==> config.mk <==
export PLATFORM = asap7
export DESIGN_NAME = mem_port_arbiter
export DESIGN_NICKNAME = d
export VERILOG_FILES = /design/src/rtl/mem_port_arbiter.sv
export SDC_FILE = /design/constraint.sdc
export NUM_CORES = 1
export LEC_CHECK = 0
export BUFFER_PORTS_ARGS = -buffer_cell BUFx2_ASAP7_75t_R
export CORE_MARGIN = 1
export CORE_UTILIZATION = 49
export CORNER = TC
export CTS_BUF_LIST = BUFx4_ASAP7_75t_R BUFx8_ASAP7_75t_R
export CTS_CLUSTER_DIAMETER = 25
export DETAILED_ROUTE_END_ITERATION = 8
export PLACE_DENSITY = 0.91
export SYNTH_ARGS = -nofsm -noshare
export SYNTH_HDL_FRONTEND = slang
export SYNTH_SLANG_ARGS = --single-unit
==> constraint.sdc <==
# times in ps, capacitances in fF
create_clock -name clk -period 800 [get_ports clk]
set_input_delay 40 -clock clk [delete_from_list [all_inputs] [get_ports clk]]
set_output_delay 40 -clock clk [all_outputs]
set_load 1 [all_outputs]
==> src/rtl/mem_port_arbiter.sv <==
// Arbitrates one fixed-latency single-port memory between instruction fetch (IF)
// and load/store (MM); MM has fixed priority, every access is strictly sequenced.
module mem_port_arbiter #(
  parameter int unsigned MEM_LATENCY = 2
) (
  input  logic        clk,
  input  logic        rst_n,
  input  logic        if_req,
  input  logic [31:0] if_addr,
  input  logic        if_flush,
  output logic [31:0] if_rdata,
  output logic        if_ready,
  input  logic        mm_req,
  input  logic        mm_we,
  input  logic [1:0]  mm_mode,
  input  logic [31:0] mm_addr,
  input  logic [31:0] mm_wdata,
  output logic [31:0] mm_rdata,
  output logic        mm_ready,
  output logic        stall_if,
  output logic        stall_mm,
  output logic        mem_en,
  output logic        mem_we,
  output logic [1:0]  mem_mode,
  output logic [31:0] mem_addr,
  output logic [31:0] mem_wdata,
  input  logic [31:0] mem_rdata
);

  localparam int unsigned DATA_W = 32;
  localparam int unsigned MODE_W = 2;
  localparam int unsigned CNT_W  = 4;
  localparam logic [MODE_W-1:0] MODE_WORD = MODE_W'(0);

  typedef enum logic [1:0] {
    ST_IDLE,
    ST_ISSUE,
    ST_WAIT,
    ST_DONE
  } state_e;

  typedef enum logic [1:0] {
    GNT_NONE,
    GNT_IF,
    GNT_MM
  } grant_e;

  state_e              state_q, state_d;
  grant_e              grant_q, grant_d;
  logic [CNT_W-1:0]    cnt_q, cnt_d;
  logic                discard_q, discard_d;
  logic                mem_en_q, mem_en_d;
  logic                mem_we_q, mem_we_d;
  logic [MODE_W-1:0]   mem_mode_q, mem_mode_d;
  logic [DATA_W-1:0]   mem_addr_q, mem_addr_d;
  logic [DATA_W-1:0]   mem_wdata_q, mem_wdata_d;
  logic [DATA_W-1:0]   if_rdata_q, if_rdata_d;
  logic [DATA_W-1:0]   mm_rdata_q, mm_rdata_d;
  logic                if_ready_q, if_ready_d;
  logic                mm_ready_q, mm_ready_d;

  logic                if_pend;
  logic                issue_mm;
  logic                issue_if;
  logic                if_flush_hit;

  assign if_pend      = if_req & ~if_flush;
  assign if_flush_hit = (grant_q == GNT_IF) & if_flush;

  // Next-state, command and capture logic
  always_comb begin
    state_d     = state_q;
    grant_d     = grant_q;
    cnt_d       = cnt_q;
    discard_d   = discard_q;
    mem_en_d    = 1'b0;
    mem_we_d    = mem_we_q;
    mem_mode_d  = mem_mode_q;
    mem_addr_d  = mem_addr_q;
    mem_wdata_d = mem_wdata_q;
    if_rdata_d  = if_rdata_q;
    mm_rdata_d  = mm_rdata_q;
    if_ready_d  = 1'b0;
    mm_ready_d  = 1'b0;
    issue_mm    = 1'b0;
    issue_if    = 1'b0;

    unique case (state_q)
      ST_IDLE: begin
        if (mm_req) begin
          issue_mm = 1'b1;
        end else if (if_pend) begin
          issue_if = 1'b1;
        end
      end

      ST_ISSUE: begin
        if (if_flush_hit) begin
          discard_d = 1'b1;
        end
        // Stores finish inside the ISSUE cycle; reads wait out the latency
        if ((grant_q == GNT_MM) && mem_we_q) begin
          state_d    = ST_DONE;
          mm_ready_d = 1'b1;
        end else begin
          cnt_d   = CNT_W'(MEM_LATENCY - 1);
          state_d = ST_WAIT;
        end
      end

      ST_WAIT: begin
        if (if_flush_hit) begin
          discard_d = 1'b1;
        end
        if (cnt_q != CNT_W'(0)) begin
          cnt_d = cnt_q - CNT_W'(1);
        end else begin
          state_d = ST_DONE;
          if (grant_q == GNT_MM) begin
            mm_rdata_d = mem_rdata;
            mm_ready_d = 1'b1;
          end else if (!(discard_q || if_flush_hit)) begin
            if_rdata_d = mem_rdata;
            if_ready_d = 1'b1;
          end
        end
      end

      ST_DONE: begin
        // The stage just served still holds req for the finished access
        discard_d = 1'b0;
        if ((grant_q == GNT_IF) && mm_req) begin
          issue_mm = 1'b1;
        end else if ((grant_q == GNT_MM) && if_pend) begin
          issue_if = 1'b1;
        end else begin
          state_d = ST_IDLE;
        end
      end

      default: begin
        state_d = ST_IDLE;
      end
    endcase

    if (issue_mm) begin
      state_d     = ST_ISSUE;
      grant_d     = GNT_MM;
      mem_en_d    = 1'b1;
      mem_we_d    = mm_we;
      mem_mode_d  = mm_mode;
      mem_addr_d  = mm_addr;
      mem_wdata_d = mm_wdata;
    end else if (issue_if) begin
      state_d    = ST_ISSUE;
      grant_d    = GNT_IF;
      mem_en_d   = 1'b1;
      mem_we_d   = 1'b0;
      mem_mode_d = MODE_WORD;
      mem_addr_d = if_addr;
    end
  end

  // State and registered outputs
  always_ff @(posedge clk) begin
    if (!rst_n) begin
      state_q     <= ST_IDLE;
      grant_q     <= GNT_NONE;
      cnt_q       <= '0;
      discard_q   <= 1'b0;
      mem_en_q    <= 1'b0;
      mem_we_q    <= 1'b0;
      mem_mode_q  <= '0;
      mem_addr_q  <= '0;
      mem_wdata_q <= '0;
      if_rdata_q  <= '0;
      mm_rdata_q  <= '0;
      if_ready_q  <= 1'b0;
      mm_ready_q  <= 1'b0;
    end else begin
      state_q     <= state_d;
      grant_q     <= grant_d;
      cnt_q       <= cnt_d;
      discard_q   <= discard_d;
      mem_en_q    <= mem_en_d;
      mem_we_q    <= mem_we_d;
      mem_mode_q  <= mem_mode_d;
      mem_addr_q  <= mem_addr_d;
      mem_wdata_q <= mem_wdata_d;
      if_rdata_q  <= if_rdata_d;
      mm_rdata_q  <= mm_rdata_d;
      if_ready_q  <= if_ready_d;
      mm_ready_q  <= mm_ready_d;
    end
  end

  assign mem_en    = mem_en_q;
  assign mem_we    = mem_we_q;
  assign mem_mode  = mem_mode_q;
  assign mem_addr  = mem_addr_q;
  assign mem_wdata = mem_wdata_q;
  assign if_rdata  = if_rdata_q;
  assign mm_rdata  = mm_rdata_q;
  assign if_ready  = if_ready_q;
  assign mm_ready  = mm_ready_q;

  // Hazard-unit stalls follow the live request
  assign stall_if = if_req & ~if_ready_q;
  assign stall_mm = mm_req & ~mm_ready_q;

endmodule
### After elaboration in Yosys (flattened, before gate mapping)

Cells that the tools add are included.

| cells by class | value |
|---|---|
| add/sub/neg operators | 1 |
| equality and inequality tests | 14 |
| muxes and demuxes | 35 |
| bitwise operators | 12 |
| reduce and logical (&&, ||, !) cells | 21 |

Operators by type and width:

| kind | number |
|---|---|
| two-way mux 32 bit | 2 |
| two-way mux 1 bit | 18 |
| two-way mux 2 bit | 7 |
| inequality test 4 bit, second input constant | 3 |
| AND reduction 4 bit | 3 |
| inequality test 2 bit, second input constant | 5 |
| two-way mux 4 bit | 2 |
| inverter 1 bit | 8 |
| case mux 1 bit (2 select lines) | 4 |
| case mux 4 bit (2 select lines) | 1 |
| == test 2 bit, second input constant | 3 |
| case mux 2 bit (3 select lines) | 1 |
| AND reduction 3 bit | 2 |
| nonzero test 2 bit | 3 |
| nonzero test 5 bit | 1 |
| AND 1 bit | 4 |
| == test 2 x 1 -> 1 bit, second input constant | 2 |
| nonzero test 4 bit | 1 |
| OR reduction 2 bit | 2 |
| OR reduction 4 bit | 1 |
| subtractor 4 x 1 -> 4 bit, second input constant | 1 |
| logical AND 1 bit | 3 |
| nonzero test 3 bit | 1 |
| OR reduction 3 bit | 1 |
| 4 further kinds | 4 |

| word-level totals | value |
|---|---|
| bits in registers | 143 |
| bits of input ports | 136 |
| output and inout port bits | 136 |
| word-level logic and storage cells | 98 |

### Depth between registers and ports, before layout

| logic depth | value |
|---|---|
| word-level depth | 8 |
| mapped depth | 8 |
| mapped depth without buffers | 5 |

### Worst setup path before layout

No wires, ideal clock.

| timing | value |
|---|---|
| kind | flip-flop to flip-flop |
| from | register cnt_q[2] |
| to | register if_rdata_q[24], in the netlist if_rdata[24] |
| setup time | 20.1 ps |
| arrival | 263.3 ps |
| data required time | 779.9 ps |
| setup slack | 516.6 ps |
| stages on the path, launching flop included | 7 |
| path buffers | 1 |
| period minus slack after synthesis | 283.4 ps |
| cell sequence | DFFHQNx1 AND4x1 INVx2 OR5x2 INVx1 BUFx3 OA211x2 |

| between the ends | value |
|---|---|
| longest elaborated chain between the ends | 3 |

RTL lines:

| item | line | source |
|---|---|---|
| from (decl) | 50 | `logic [CNT_W-1:0] cnt_q, cnt_d;` |
| from (signal assigned) | 183 | `cnt_q <= cnt_d;` |
| nonzero test 4 bit | 115 | `if (cnt_q != CNT_W'(0)) begin` |
| inverter 1 bit (no line) | n/a |  |
| AND reduction 4 bit (no line) | n/a |  |
| to (signal assigned) | 190 | `if_rdata_q <= if_rdata_d;` |
| to (decl) | 57 | `logic [DATA_W-1:0] if_rdata_q, if_rdata_d;` |

Every way passes these cells.
A chain may end at the register's enable or synchronous reset.

### Worst setup path in the final report

| timing | value |
|---|---|
| from | register grant_q[1] |
| to | register if_rdata_q[9], in the netlist if_rdata[9] |

| between the ends | value |
|---|---|
| longest elaborated chain between the ends | 5 |
| elaborated cells on any way between the ends | 7 |
| those cells by class | eq/ne (2); bitwise (3); reduce/logical (2) |

RTL lines:

| item | line | source |
|---|---|---|
| from (decl) | 49 | `grant_e grant_q, grant_d;` |
| from (signal assigned) | 182 | `grant_q <= grant_d;` |
| == test 2 x 1 -> 1 bit | 68 | `assign if_flush_hit = (grant_q == GNT_IF) & if_flush;` |
| AND 1 bit | 68 |  |
| logical OR 1 bit | 122 | `end else if (!(discard_q \|\| if_flush_hit)) begin` |
| inverter 1 bit (no line) | n/a |  |
| AND reduction 4 bit (no line) * | n/a |  |

Every way passes the cells marked *; elsewhere a longest branch is shown, timed or not.

==> run_results.csv <==
group,metric,value,unit
synth,yosysMostFrequentCell,"INVx1",
finish,final_util,65.6,%
finish,drive_gt1_share,58.0,%
hold_path,hold_depth,3,
sta,worst_slew_pin_slew,266,ps
placed_design,dp_hpwl,1540,µm
clocking,clk_pin_slew_worst_paths,18,ps
sta,setup_viol,0,
flow_run,cap_violations,0,
floorplanning,die_area,240,µm²
pwr,leakage,0.110,µW
clocking,cts_hold_buf,67,
synth,yosysWarnings,1,
worst_setup_path,cp-end-kind,"flop",
synth,synth.distinct_cells,30,
sta,report.final.slew_viol_count,0,
placed_design,portBuffers,271,
synth,synth_top_area_cell,"DFFHQNx1",
worst_setup_path,critPathKind,"reg -> reg",
floorplanning,die_y,15.5,µm
clocking,cts_root_buf,"BUFx4",
global_routing,overflow,0,
synth,synth_flop_cell,"DFFHQNx1",
route,wl_per_cell,2.06,µm
worst_setup_path,critical_path_required,863,ps
synth,synth_top_area_share,46.8,%
worst_setup_path,r2r_start,"grant_q[1]$_SDFFE_PN0P_",
floorplanning,design.core.area,178,µm²
clocking,cts-resized-gates,0,
global_routing,grt_pass1_vias,7294,
hold_path,hold_class,"in -> reg",
hold_path,hp-start,"mm_addr[2]",
floorplanning,start_util,50.1,%
route,first_iter_violations,263,
route,ant_nets,0,
finish,num_antenna_cells,0,
sta,post-route-period-util,58.4,%
sta,fmax,2140,MHz
clocking,post-cts-setup-buffer-count,0,
worst_setup_path,start_kind,"flop",
route,wl,2270,µm
finish,final_nets,1130,
global_routing,grt_pass1_wl,3570,µm
global_routing,grt_max_degree,84,
sta,rsz0062_at_grt,"false",
clocking,insertion_delay,76,ps
route,drcViolationCount,0,
worst_setup_path,reg2regPathDepth,5,
synth,ys_seq_area_share,46.8,%
pwr,powerDensity,4800,mW/mm²
synth,synthCells,691,
sta,finalHoldViolCount,0,
clocking,cts_buffer_depth,2,
synth,ys_ff_latch,143,
route,vias,7679,
finish,n_fill_cell,858,
sta,maxSlewHeadroom,16.8,%
sta,fin_skew,4.03,ps
floorplanning,io-pin-count,272,
synth,async_flop_share,0,%
worst_setup_path,critical_path.startpoint,"grant_q[1]$_SDFFE_PN0P_",
synth,synthesis.nets,827,
route,viasPerCell,6.95,
floorplanning,placementRows,49,
clocking,cts.sinks,143,
sta,min_period,467,ps
placed_design,place_ws,338,ps
clocking,tritoncts,"done",
sta,setup_tns,0,ps
global_routing,grt.total_usage,11.4,%
floorplanning,dieWidth,15.5,µm
synth,yosys-top-cells-area,"DFFHQNx1 47%, OA211x2 15%, INVx1 7.4%",
clocking,cts_buffers,17,
finish,area_growth,30.9,%
clocking,htree_levels,4,
worst_setup_path,critPathArrivalTime,530,ps
synth,synth_area,89.1,µm²
placed_design,gp_congestion,0.560,
synth,synth_common_cells,"150 x INVx1, 143 x DFFHQNx1, 114 x OA211x2, 68 x AO21x1, 48 x BUFx2",
pwr,ir_drop,1.62,mV
synth,avgSynthCellArea,0.129,µm²
worst_setup_path,worstPathMaxFanout,36,
status,status,"complete, no violations",
sta,fin_ws,333,ps
route,drtPass1Iterations,4,
## layout make-up
cell class / instances / area, µm² / share of cell area [%]
Clock buffer: 19 / 3.25 / 2.79
Clock inverter: 13 / 1.08 / 0.924
Inverter: 151 / 6.62 / 5.67
Multi-Input combinational cell: 340 / 36.3 / 31.1
Sequential cell: 143 / 41.7 / 35.7
Tap cell: 98 / 2.86 / 2.45
Timing Repair Buffer: 341 / 24.9 / 21.3
## critical path: stages (launching register included)
cell      delay [ps]
DFFHQNx1          68
INVx1             23
AND2x4            42
OR5x2            111
INVx1            135
OA211x2           58
## layout by cell type (no fill, tap or decap), types with 2 or more instances in the layout
cell type / Yosys / final
NAND2x1: 5 / 5
AO32x1: 2 / 2
NOR2x1: 2 / 2
OR2x2: 32 / 32
INVx3: 0 / 5
AND3x1: 6 / 6
INVx2: 1 / 3
INVx5: 0 / 3
AOI21x1: 3 / 3
OAI22x1: 3 / 3
OA222x2: 15 / 15
BUFx8: 0 / 18
DFFHQNx1: 143 / 143
OA22x2: 17 / 17
AO21x1: 68 / 68
OA21x2: 3 / 3
OA211x2: 114 / 114
INVx4: 0 / 2
OR3x1: 35 / 35
AND2x2: 26 / 26
BUFx3: 5 / 2
INVx1: 150 / 150
BUFx2: 48 / 339
## metal layers
layer | wire (µm) | track usage (%) | up-vias
M1 | - | - | 2949
M2 | 762 | 23.3 | 3916
M5 | 193 | 6.06 | 0
M4 | 258 | 4.46 | 194
M7 | 0 | 0 | -
M6 | 0 | 0 | 0
M3 | 1060 | 22.1 | 620
## sequential cells by signal, indices dropped and copies added, names as in the netlist, 2 cells and up
| signal | count |
|---|---|
| mem_mode | 2 |
| state_q | 2 |
| cnt_q | 4 |
| mem_addr | 32 |
| grant_q | 2 |
| mem_wdata | 32 |
| if_rdata | 32 |
| mm_rdata | 32 |
## logic make-up (layout without fill, tap and decap cells)
kind of cell    count (synthesis)  count (layout)  share of synthesized area (%)
compound gates                230             230                           29.8
buf+inv                       208             524                           12.5
flops                         143             143                           46.8
simple gates                  110             110                           10.9
## report_power, final
part	total (µW)	internal [µW]	leakage, µW	switching, µW
Clock	169	85.1	0.00564	84.3
Sequential	252	245	0.0319	7.16
Combinational	139	74.0	0.0719	64.6
Total	560	404	0.110	156
## stage by stage
stage / hold WS (ps) / instance area [µm²] / std cells / total power (µW)
after global placement: 60.8 / 107 / 1005 / 390
after floorplan: 56.9 / 89.1 / 691 / 353
after detailed placement: 61.3 / 107 / 1005 / 391
after global routing: 0.0151 / 117 / 1105 / 575
final: 5.13 / 117 / 1105 / 560
after CTS: 2.69 / 117 / 1104 / 561
## path summary, 6_finish.rpt
path                              endpoint  slack (ps)
setup reg to reg  if_rdata[9]$_SDFFE_PN0P_         333
hold reg to reg     discard_q$_SDFFE_PN0P_          61
hold / removal    mem_addr[2]$_SDFFE_PN0P_           5
setup / recovery  if_rdata[9]$_SDFFE_PN0P_         333
No activity file was read; power rests on OpenSTA's default activity.
